## src/rtl/chan_est_interp_seq.sv

```systemverilog
// Sequential pilot interpolator/extrapolator: streams N = 2^LOG2_N points per
// request, one per cycle, from a per-lane accumulator stepping by (B - A).
module chan_est_interp_seq #(
  parameter int WIDTH  = 17,
  parameter int LOG2_N = 2,
  parameter int CH     = 2
) (
  input  logic                      clk,
  input  logic                      rst,
  input  logic                      in_valid,
  output logic                      in_ready,
  input  logic                      mode,
  input  logic [CH*WIDTH-1:0]       est_a,
  input  logic [CH*WIDTH-1:0]       est_b,
  output logic                      out_valid,
  input  logic                      out_ready,
  output logic [CH*(WIDTH+2)-1:0]   out_data,
  output logic [LOG2_N-1:0]         out_idx,
  output logic                      out_last
);

  localparam int AW = WIDTH + LOG2_N + 3;
  localparam int DW = WIDTH + 1;
  localparam int OW = WIDTH + 2;
  localparam logic signed [AW-1:0] HALF     = AW'(2 ** (LOG2_N - 1));
  localparam logic [LOG2_N-1:0]    LAST_IDX = '1;

  typedef enum logic {IDLE, RUN} state_t;

  state_t                  state, state_nxt;
  logic signed [AW-1:0]    acc_p0 [CH];
  logic signed [DW-1:0]    dlt_p0 [CH];
  logic signed [AW-1:0]    acc_ld [CH];
  logic signed [DW-1:0]    dlt_ld [CH];
  logic [LOG2_N-1:0]       cnt_p0;
  logic                    vld_p0;
  logic                    accept;
  logic                    adv;

  // Round half toward +inf, then drop the N scaling; result always fits OW bits.
  function automatic logic signed [OW-1:0] round_shift(input logic signed [AW-1:0] a);
    return OW'((a + HALF) >>> LOG2_N);
  endfunction

  function automatic logic signed [AW-1:0] ext_step(input logic signed [DW-1:0] d);
    return {{(AW-DW){d[DW-1]}}, d};
  endfunction

  assign vld_p0   = (state == RUN);
  assign in_ready = (state == IDLE);
  assign accept   = in_ready && in_valid;
  assign adv      = vld_p0 && out_ready;

  for (genvar c = 0; c < CH; c++) begin : g_lane
    logic signed [WIDTH-1:0] a, b, base;
    assign a    = est_a[c*WIDTH +: WIDTH];
    assign b    = est_b[c*WIDTH +: WIDTH];
    assign base = mode ? b : a;
    assign dlt_ld[c] = {b[WIDTH-1], b} - {a[WIDTH-1], a};
    assign acc_ld[c] = {{(AW-WIDTH-LOG2_N){base[WIDTH-1]}}, base, {LOG2_N{1'b0}}};
    assign out_data[c*OW +: OW] = round_shift(acc_p0[c]);
  end

  always_ff @(posedge clk) begin
    if (rst) state <= IDLE;
    else     state <= state_nxt;
  end

  always_comb begin
    state_nxt = state;
    case (state)
      IDLE:    if (in_valid) state_nxt = RUN;
      RUN:     if (out_ready && (cnt_p0 == LAST_IDX)) state_nxt = IDLE;
      default: state_nxt = IDLE;
    endcase
  end

  // Stage p0: accumulator and point counter, loaded on accept, stepped on handshake.
  always_ff @(posedge clk) begin
    if (rst) begin
      cnt_p0 <= '0;
      for (int c = 0; c < CH; c++) begin
        acc_p0[c] <= '0;
        dlt_p0[c] <= '0;
      end
    end else if (accept) begin
      cnt_p0 <= '0;
      for (int c = 0; c < CH; c++) begin
        acc_p0[c] <= acc_ld[c];
        dlt_p0[c] <= dlt_ld[c];
      end
    end else if (adv) begin
      cnt_p0 <= cnt_p0 + LOG2_N'(1);
      for (int c = 0; c < CH; c++)
        acc_p0[c] <= acc_p0[c] + ext_step(dlt_p0[c]);
    end
  end

  assign out_valid = vld_p0;
  assign out_idx   = cnt_p0;
  assign out_last  = (cnt_p0 == LAST_IDX);

endmodule
```

## config.mk

```make
export PLATFORM = ihp-sg13g2
export DESIGN_NAME = chan_est_interp_seq
export DESIGN_NICKNAME = d
export VERILOG_FILES = /design/src/rtl/chan_est_interp_seq.sv
export SDC_FILE = /design/constraint.sdc
export NUM_CORES = 1
export LEC_CHECK = 0
export BUFFER_PORTS_ARGS = -buffer_cell sg13g2_buf_2
export CAP_MARGIN = 20
export CORE_UTILIZATION = 40
export DETAILED_ROUTE_END_ITERATION = 10
export GPL_TIMING_DRIVEN = 1
export SLEW_MARGIN = 40
export SYNTH_ARGS = -nofsm -noshare
export SYNTH_HDL_FRONTEND = slang
export SYNTH_SLANG_ARGS = --single-unit
```

## constraint.sdc

```tcl
create_clock -name clk -period 2.5 [get_ports clk]
set_input_delay 0.25 -clock clk [delete_from_list [all_inputs] [get_ports clk]]
set_output_delay 0.25 -clock clk [all_outputs]
set_load 0.03 [all_outputs]
```

-- Yosys cells after proc, flatten, opt, wreduce, memory -nomap -nowiden
Memory sizes are Yosys's and may differ from the RTL's.
Cells that the tools add are included.
- memories kept: 2
- logic and storage cells: 43
- register bits after elaboration: 3
- output and inout bits: 43
- RAM bits: 80
- bits of input ports: 73
- memories (name ; words ; width ; rd ports ; clocked after memory_dff ; wr ports ; RTL line ; text):
    acc_p0 ; 2 ; 22 ; 2 ; 0 ; 2 ; 31 ; logic signed [AW-1:0] acc_p0 [CH];
    dlt_p0 ; 2 ; 18 ; 2 ; 0 ; 2 ; 32 ; logic signed [DW-1:0] dlt_p0 [CH];
- add/subtract/negate cells: 7
- eq/ne operators: 1
- muxes and demuxes: 20
- reductions and logical operators: 4
- bitwise gates (word level): 7
- operator list (kind ; number):
    $mux 22 ; 4
    $add 22x18->22 ; 2
    $add 21x3->21 const B ; 2
    $mux 18 ; 2
    $sub 17x17->18 ; 2
    $mux 17 ; 2
    $mux 1 ; 11
    $or 1x1->1 ; 6
    $logic_and 1x1->1 ; 3
    $add 2x1->2 const B ; 1
    $eq 2x2->1 const B ; 1
    $pmux 1 s2 ; 1
    $reduce_or 2->1 ; 1
    $not 1->1 ; 1

-- Logic depth before layout (Yosys ltp)
Gate-level depths: netlist (run 1).
- depth after elaboration: 7
- mapped depth: 13
- mapped depth without buffers: 11

-- Worst setup path before layout (run 1)
No wires, ideal clock.
- path type: register to output
- start: mem acc_p0[0][26] in the netlist's numbering
- end: out out_data[37]
- cell stages (with the launch flop): 14
- data required time: 2250 ps
- path buffers: 2
- path slack: 449 ps
- arrival time: 1801 ps
- path through: dfrbpq_1 -> buf_8 -> and4_1 -> buf_2 -> nand4_1 -> nor2_1 -> nand3_1 -> nor2_2 -> nand3_1 -> nor2_1 -> nand2_1 -> nor2_2 -> nand3_1 -> xnor2_1
- RTL lines (what ; RTL line ; text):
    start, declared ; 31 ;
    end, declared ; 17 ; output logic [CH*(WIDTH+2)-1:0] out_data,

==> impl_metrics.tcl, run 1 <==
set metrics [dict create \
    switching_share_pct 23.8 \
    htree_levels 4 \
    synthToLayoutAreaGrowth_pct 16.1 \
    setup_tns_ps 0 \
    finalCritPeriodShare_pct 91.8 \
    core_area_um2 33500 \
    cp.arrival_ps 2050 \
    gp_congestion 0.496 \
    p_switching_w 0.00100 \
    cts_tree "done" \
    cts_sinks 81 \
    cts_root_buffer "buf_8" \
    cts_buffer_depth 2 \
    setup_viol 0 \
    vias 7254 \
    worstMarginPinSlew_ps 378 \
    p_int_w 0.00321 \
    cts_made_buffers 17 \
    syn-instance-count 1076 \
    dr.pass1.iters 4 \
    ys_types 35 \
    drv_slew 0 \
    core.rowCount 48 \
    ant_nets 0 \
    hold_viol_final 0 \
    slowest_stage "and4_2" \
    drt-total-wl_um 28200 \
    synth.area.top_cells "dfrbpq_1 29%, xnor2_1 9.7%, o21ai_1 7.3%" \
    seq_power_share_pct 47.6 \
    finClkSkew_ps 3.19 \
    max-cap-violations 0 \
    cp_top_family "simple AND/OR/NAND/NOR gates" \
    critPathKind "flip-flop to output pin" \
    cp_cell_sequence "and4_2 > nand4_1 > nor2_2 > nand3_1 > nor2_2 > nand3_1 > nor2_2 > nand2_2 > nor2_2 > nand3_1 > xnor2_1 > buf_2" \
    synth_seq_cells 81 \
    pwr-share-clk_pct 34.0 \
    path_common_cell "nor2_2" \
    power.density_nw_per_um2 265 \
    postCtsHoldBufs 0 \
    drive_above_1_share_pct 11.8 \
    ys_seq_area_share_pct 28.9 \
    p_leak_nw 1160 \
    taps 0 \
    crit_buf_inv 1 \
    cp_max_fo 6 \
    pre_cts_ws_ps 206 \
    syn_area_um2 13700 \
    dp_hpwl_um 23000 \
    die_area_um2 48500 \
    grt_max_degree 17 \
    wl_per_cell_um 21.9 \
    required_ps 2250 \
    status "finished, violations left" \
    synth-warning-count 1 \
    path_clk_slew_ps 30 \
    grt_util_all_layers_pct 7.77 \
    rsz0062_at_grt "false" \
    avgSynthCellArea_um2 12.8 \
    grt_pass1_vias 7204 \
    cp-start-kind "flip-flop" \
    vias_per_cell 5.65 \
    violations "fanout limit" \
    die-width_um 220 \
    drt_first_iter_violations 304 \
    antenna_cells 0 \
    start_util_pct 41.0 \
    max_slew_margin_pct 84.9 \
    period_minus_slack_ps 2300 \
    setup_ws_ps 204 \
    p_comb_share_pct 18.4 \
    drv_fanout 1 \
    io_pins 116 \
    grt_pass1_wl_um 44600 \
    antenna_found_initial 0 \
    portBuffers 115 \
    layout.nets 1345 \
    hold_class "input port to flip-flop" \
    fmax_mhz 436 \
    synth_top_area_cell "dfrbpq_1" \
    clk_latency_ps 300 \
    drcViolationCount 0 \
    dieHeight_um 220 \
    synth_top_area_share_pct 28.9 \
    endpoint_kind "output pin" \
    grt-ovfl-total 0 \
    slowest_delay_ps 220 \
    peakVddDrop_mv 5.54 \
]
-- placed cells by master, fill, tap and decap left out, types with 2 or more instances in the layout --
master / count
buf_2: 116
o21ai_1: 110
nand2_1: 97
xnor2_1: 92
inv_1: 84
nor2_1: 81
tiehi: 81
dfrbpq_1: 78
a22oi_1: 75
buf_1: 71
a21oi_1: 62
nor2b_1: 44
nand3_1: 43
nand2b_1: 38
xor2_1: 35
mux2_1: 23
nor3_1: 20
a21o_1: 19
and2_1: 18
buf_16: 16
a221oi_1: 15
or2_1: 11
nand4_1: 10
or3_1: 9
nor2_2: 8
and3_1: 7
nand3b_1: 7
dfrbpq_2: 3
and4_2: 2
nand2_2: 2
-- cells in the mapped netlist --
cell and instances:
a21o_1 19, a21oi_1 62, a21oi_2 1, a221oi_1 15
a22oi_1 75, and2_1 18, and3_1 7, and4_1 2
and4_2 1, buf_1 66, buf_2 15, buf_4 4
buf_8 6, dfrbpq_1 81, inv_1 69, mux2_1 23
mux2_2 1, nand2_1 99, nand2b_1 38, nand3_1 43
nand3b_1 7, nand4_1 10, nor2_1 87, nor2_2 2
nor2b_1 44, nor3_1 20, nor4_1 1, o21ai_1 110
or2_1 11, or3_1 9, or3_2 1, or4_1 1
tiehi 1, xnor2_1 92, xor2_1 35
-- power by group through the flow --
stage / sequential [W] / combinational [W] / clock, W
after CTS: 0.00201 / 0.000778 / 0.00146
after floorplan: 0.00196 / 0.000642 / 0
final: 0.00201 / 0.000777 / 0.00143
after detailed placement: 0.00202 / 0.000773 / 0
after global placement: 0.00202 / 0.000762 / 0
after global routing: 0.00203 / 0.000867 / 0.00151
-- sequential cells by signal, summed over array words and instances (netlist names) --
signal / flops
out_valid: 1
dlt_p0: 36
out_idx: 2
acc_p0: 42
-- logic make-up (layout without fill, tap and decap cells) --
group | count (synthesis) | after routing | share of synthesized area, %
other | 1 | 81 | 0.0529
flip-flops | 81 | 81 | 28.9
buffers and inverters | 160 | 289 | 8.67
AO/OA/AOI/OAI | 282 | 282 | 20.7
XOR/XNOR | 127 | 127 | 13.4
AND/OR/NAND/NOR | 401 | 401 | 25.0
multiplexers | 24 | 24 | 3.18
-- path summary, 6_finish.rpt --
| path | from | to | slack [ps] | cells after the start |
|---|---|---|---|---|
| max | acc_p0[0][25] | out_data[37] | 200 | 12 |
| min | rst | out_valid | 110 | 2 |
| max reg2reg | acc_p0[0][24] | acc_p0[0][42] | 360 | 11 |
| min reg2reg | dlt_p0[0][15] | dlt_p0[0][15] | 310 | 2 |
-- layer usage --
metal / share of wire (%) / track usage, % / vias up / wire length (um)
Metal1: - / - / 4022 / -
Metal2: 56 / 20.1 / 3117 / 15700
Metal4: 2.4 / 0.0363 / 0 / 668
Metal3: 42 / 11.8 / 115 / 11800
Metal5: 0 / 0 / - / 0
-- metrics by stage --
step | total power [W] | std cells | util [%] | area (um^2) | hold slack (ps)
floorplan | 0.00260 | 1156 | - | 14300 | 273
global placement | 0.00278 | 1237 | 44.6 | 15000 | 290
detailed placement | 0.00280 | 1237 | 44.6 | 15000 | 299
CTS | 0.00425 | 1271 | 47.2 | 15800 | 87.7
global route | 0.00440 | 1285 | 47.6 | 15900 | 100
finish | 0.00422 | 1285 | 47.6 | 15900 | 108
-- repair_timing --
action,4_1_cts,5_1_grt
pin swaps,2,7
setup buffers,2,14
endpoints found under the hold margin,0,0
setup endpoints to repair,7,7
gates resized for setup,6,6
cloned,0,0
-- area by class of cell --
class | count | area, um^2
clock buffers | 17 | 749
clock inverters | 15 | 81.6
fillers | 2111 | 17600
inverters | 69 | 376
multi-input cells | 834 | 8600
flip-flops and latches | 81 | 3970
tie cells | 81 | 588
repair buffers | 188 | 1580
Note: power is estimated with default switching activity, not from simulation.
==> inputs of run 2 (changes only) <==
--- a/config.mk
+++ b/config.mk
@@ -7,6 +7,7 @@
 export LEC_CHECK = 0
 export BUFFER_PORTS_ARGS = -buffer_cell sg13g2_buf_2
 export CAP_MARGIN = 20
+export CORE_ASPECT_RATIO = 0.9
 export CORE_UTILIZATION = 40
 export DETAILED_ROUTE_END_ITERATION = 10
 export GPL_TIMING_DRIVEN = 1
==> constraint.sdc (replaced) <==
create_clock -name clk -period 2.47 [get_ports clk]
set_input_delay 0.247 -clock clk [delete_from_list [all_inputs] [get_ports clk]]
set_output_delay 0.247 -clock clk [all_outputs]
set_load 0.03 [all_outputs]
==> impl_metrics.tcl, run 2 (same netlist as run 1, synthesis figures left out) <==
set metrics [dict create \
    num-fill-cells 2123 \
    antenna_cells 0 \
    start_util_pct 40.5 \
    cts_buffer_depth 2 \
    p_int_w 0.00325 \
    dp_hpwl_um 23200 \
    peakVddDrop_mv 4.85 \
    drcViolationCount 0 \
    taps 0 \
    cts_made_buffers 17 \
    finalNonFillerCells 1281 \
    period_minus_slack_ps 2310 \
    fmax_mhz 432 \
    max-cap-violations 0 \
    dr.pass1.iters 4 \
    wl_per_cell_um 22.2 \
    drv_fanout 1 \
    final_common_cell "buf_2" \
    layout.nets 1341 \
    grt_pass1_vias 7176 \
    cp_max_fo 6 \
    grt_max_degree 17 \
    synthToLayoutAreaGrowth_pct 15.8 \
    cts_sinks 81 \
    switching_share_pct 23.9 \
    p_switching_w 0.00102 \
    seq_power_share_pct 47.5 \
    required_ps 2220 \
    status "finished, violations left" \
    most-common-layout-cells "117 x buf_2, 110 x o21ai_1, 98 x nand2_1" \
    worstMarginPinSlew_ps 379 \
    postCtsHoldBufs 0 \
    io_pins 116 \
    finClkSkew_ps 3.52 \
    pwr-share-clk_pct 34.0 \
    ant_nets 0 \
    die_area_um2 48500 \
    largest_register_ffs 42 \
    dp.cells 1237 \
    endpoint_kind "output pin" \
    setup_tns_ps 0 \
    vias_per_cell 5.72 \
    violations "fanout limit" \
    drv_slew 0 \
    hold_class "input port to flip-flop" \
    grt_pass1_wl_um 44500 \
    setup_viol 0 \
    drive_above_1_share_pct 11.6 \
    p_comb_share_pct 18.4 \
    drt-total-wl_um 28500 \
    cp-start-kind "flip-flop" \
    grt_util_all_layers_pct 7.75 \
    cts_root_buffer "buf_8" \
    antenna_found_initial 0 \
    vias 7333 \
    cts_tree "done" \
    cp.arrival_ps 2070 \
    hold_viol_final 0 \
    core.rowCount 46 \
    die-width_um 230 \
    multi_input_area_um2 8590 \
    grt-ovfl-total 0 \
    drt_first_iter_violations 351 \
    clk_latency_ps 300 \
    gp_congestion 0.503 \
    htree_levels 4 \
    power.density_nw_per_um2 269 \
    finalCritPeriodShare_pct 93.7 \
    dieHeight_um 211 \
    p_leak_nw 1190 \
    portBuffers 115 \
    core_area_um2 33900 \
    top_register "acc_p0" \
    max_slew_margin_pct 84.9 \
    regArea_um2 3970 \
    path_clk_slew_ps 30 \
    rsz0062_at_grt "true" \
    critPathKind "flip-flop to output pin" \
]
[run 2: cell count changes in the layout (fill, tap and decap cells not counted)]
| cell | change |
|---|---|
| nand2_1 | +1 |
| dfrbpq_2 | -1 |
| buf_4 | -1 |
| nand2_2 | -1 |
| nor2_2 | -1 |
| nor2_1 | +1 |
| dfrbpq_1 | +1 |
| buf_1 | -4 |
| buf_2 | +1 |
[run 2: layer usage]
metal	global-route usage (%)	vias to the layer above	wire, um
Metal1	-	4020	-
Metal2	19.2	3193	15500
Metal3	12.4	120	12200
Metal4	0	0	792
Metal5	0	-	0
[run 2: repair_timing]
action | CTS | global route
resized for setup | 6 | 3
setup endpoints to repair | 8 | 6
pin swaps | 3 | 10
setup buffers | 1 | 11
[run 2: area by class of cell]
class,instances,area share [%]
clock inverters,15,0.513
clock buffers,17,4.71
flip-flops and latches,81,25.0
multi-input cells,834,54.0
tie cells,81,3.70
repair buffers,184,9.73
inverters,69,2.36
[run 2: critical path, stage by stage (launching register included)]
cell and delay [ps]:
dfrbpq_2 210, and4_2 220, nand4_1 190, nor2_2 110, nand3_1 130, nor2_2 120, nand3_1 140, nor2_2 130
nand2_2 90, nor2_2 80, nand3_1 110, xnor2_1 110, buf_2 120
[run 2: stage by stage]
step	hold WS (ps)	total power, W	utilization [%]	area [um^2]	setup slack, ps
2_1_floorplan	273	0.00263	-	14300	422
3_3_place_gp	288	0.00282	44.1	15000	180
3_5_place_dp	306	0.00283	44.1	15000	152
4_1_cts	76.5	0.00431	46.7	15800	5.97
5_1_grt	77.8	0.00446	46.9	15900	-10.2
6_report	103	0.00428	46.9	15900	156
[run 2: final timing paths]
path	slack, ps	cells after the start	from	to
worst max-delay path	160	12	acc_p0[0][25]	out_data[37]
worst min-delay path	100	2	rst	out_valid
worst max register to register	370	12	acc_p0[0][1]	acc_p0[0][19]
worst min register to register	310	2	dlt_p0[0][15]	dlt_p0[0][15]
[run 2: power groups by stage]
stage	registers, W	logic (W)	clock network [W]
2_1_floorplan	0.00198	0.000650	0
3_3_place_gp	0.00205	0.000771	0
3_5_place_dp	0.00205	0.000784	0
4_1_cts	0.00203	0.000788	0.00148
5_1_grt	0.00205	0.000878	0.00153
6_report	0.00203	0.000789	0.00145
==> inputs of run 3 (changes only) <==
--- a/config.mk
+++ b/config.mk
@@ -11,6 +11,7 @@
 export CORE_UTILIZATION = 40
 export DETAILED_ROUTE_END_ITERATION = 10
 export GPL_TIMING_DRIVEN = 1
+export REMOVE_ABC_BUFFERS = 1
 export SLEW_MARGIN = 40
 export SYNTH_ARGS = -nofsm -noshare
 export SYNTH_HDL_FRONTEND = slang
==> impl_metrics.tcl, run 3 (same netlist as run 1, synthesis figures left out) <==
set metrics [dict create \
    cp.arrival_ps 2070 \
    drt-total-wl_um 29700 \
    dieHeight_um 211 \
    antenna_cells 0 \
    period_minus_slack_ps 2320 \
    power.density_nw_per_um2 269 \
    dp_hpwl_um 24000 \
    placed_area_um2 15000 \
    layout.nets 1347 \
    slowest_stage "dfrbpq_2" \
    top_register "acc_p0" \
    portBuffers 115 \
    drive_above_1_share_pct 11.6 \
    drv_fanout 1 \
    vias_per_cell 5.77 \
    grt_pass1_vias 7332 \
    status "finished, violations left" \
    cp-start-kind "flip-flop" \
    violations "fanout limit" \
    cts_made_buffers 17 \
    regToRegStartpoint "acc_p0[0][1]" \
    start_util_pct 40.5 \
    wl_per_cell_um 23.0 \
    path_clk_slew_ps 30 \
    max-cap-violations 0 \
    fmax_mhz 431 \
    clk_latency_ps 300 \
    grt_util_all_layers_pct 8.01 \
    io_pins 116 \
    gp_congestion 0.504 \
    final_common_cell "buf_2" \
    peakVddDrop_mv 5.69 \
    finClkSkew_ps 3.57 \
    rsz0062_at_grt "false" \
    startpoint "acc_p0[0][2]" \
    max_slew_margin_pct 83.3 \
    vias 7428 \
    required_ps 2220 \
    cts_buffer_depth 2 \
    die-width_um 230 \
    worstMarginPinSlew_ps 419 \
    grt_pass1_wl_um 45800 \
    cts_root_buffer "buf_8" \
    postCtsHoldBufs 0 \
    die_area_um2 48500 \
    taps 0 \
    cts_sinks 81 \
    hold_class "input port to flip-flop" \
    setup_viol 0 \
    hold_path.startpoint "rst" \
    path_common_cell "nand3_1" \
    grt_max_degree 17 \
    setup_tns_ps 0 \
    whs_ps 108 \
    hold_viol_final 0 \
    most-common-layout-cells "119 x buf_2, 110 x o21ai_1, 99 x nand2_1" \
    drcViolationCount 0 \
    core_area_um2 33900 \
    cts_tree "done" \
    synthToLayoutAreaGrowth_pct 16.1 \
    htree_levels 4 \
    slowest_delay_ps 220 \
    ant_nets 0 \
    critPathKind "flip-flop to output pin" \
    drt_first_iter_violations 348 \
    endpoint_kind "output pin" \
    grt-ovfl-total 0 \
    dr.pass1.iters 4 \
    antenna_found_initial 0 \
    core.rowCount 46 \
    drv_slew 0 \
    stdcell_area_um2 15900 \
    cp_cell_sequence "and4_1 > and3_1 > nand3_1 > nor2_2 > nand3_1 > nor2_2 > nand3_1 > nor2_2 > and2_1 > nand3_1 > xnor2_1 > buf_2" \
    largest_register_ffs 42 \
    cp_max_fo 8 \
    finalCritPeriodShare_pct 94.0 \
    p_leak_nw 1180 \
]
run 3: layer usage:
layer	GRT usage (%)	vias up	wire length (um)
Metal5	0	-	36
Metal4	0	2	714
Metal3	13.0	129	12800
Metal2	19.6	3260	16100
Metal1	-	4037	-
run 3: metrics by stage:
stage,std cells,utilization (%),power [W],setup WS (ps)
floorplan,1065,-,0.00257,243
finish,1287,47.1,0.00429,148
CTS,1281,46.9,0.00432,-20.2
global placement,1239,44.2,0.00283,211
global route,1287,47.1,0.00449,14.8
detailed placement,1239,44.2,0.00285,130
run 3: final timing paths:
path	end	cells after the start	slack [ps]
setup reg to reg	acc_p0[0][19]	12	310
setup / recovery	out_data[17]	12	150
hold reg to reg	dlt_p0[0][15]	2	300
hold / removal	out_valid	2	110
run 3: critical path: cells and delay by family, from the launching register on:
| kind | cells | cell delay, ps |
|---|---|---|
| and+or+nand+nor | 10 | 1320 |
| DFF | 1 | 220 |
| buffers and inverters | 1 | 120 |
| xor gates and xnor gates | 1 | 110 |
run 3: report_power, final:
part           internal [W]  switching [W]
clock              0.000988       0.000469
combinational      0.000334       0.000468
sequential          0.00193       0.000100
total               0.00325        0.00104
run 3: cell type report:
class,count,area [um^2]
Clock inverter,15,81.6
Inverter,69,376
Timing Repair Buffer,190,1590
Fill cell,2165,17900
Tie cell,81,588
Multi-Input combinational cell,834,8580
Sequential cell,81,3970
Clock buffer,17,749
run 3: what timing repair did:
item                                    4_1_cts  5_1_grt
endpoints found under the setup margin        8        8
pin swaps                                     4        2
cloned                                        0        0
gates resized for setup                       4        3
setup buffers                                10        6
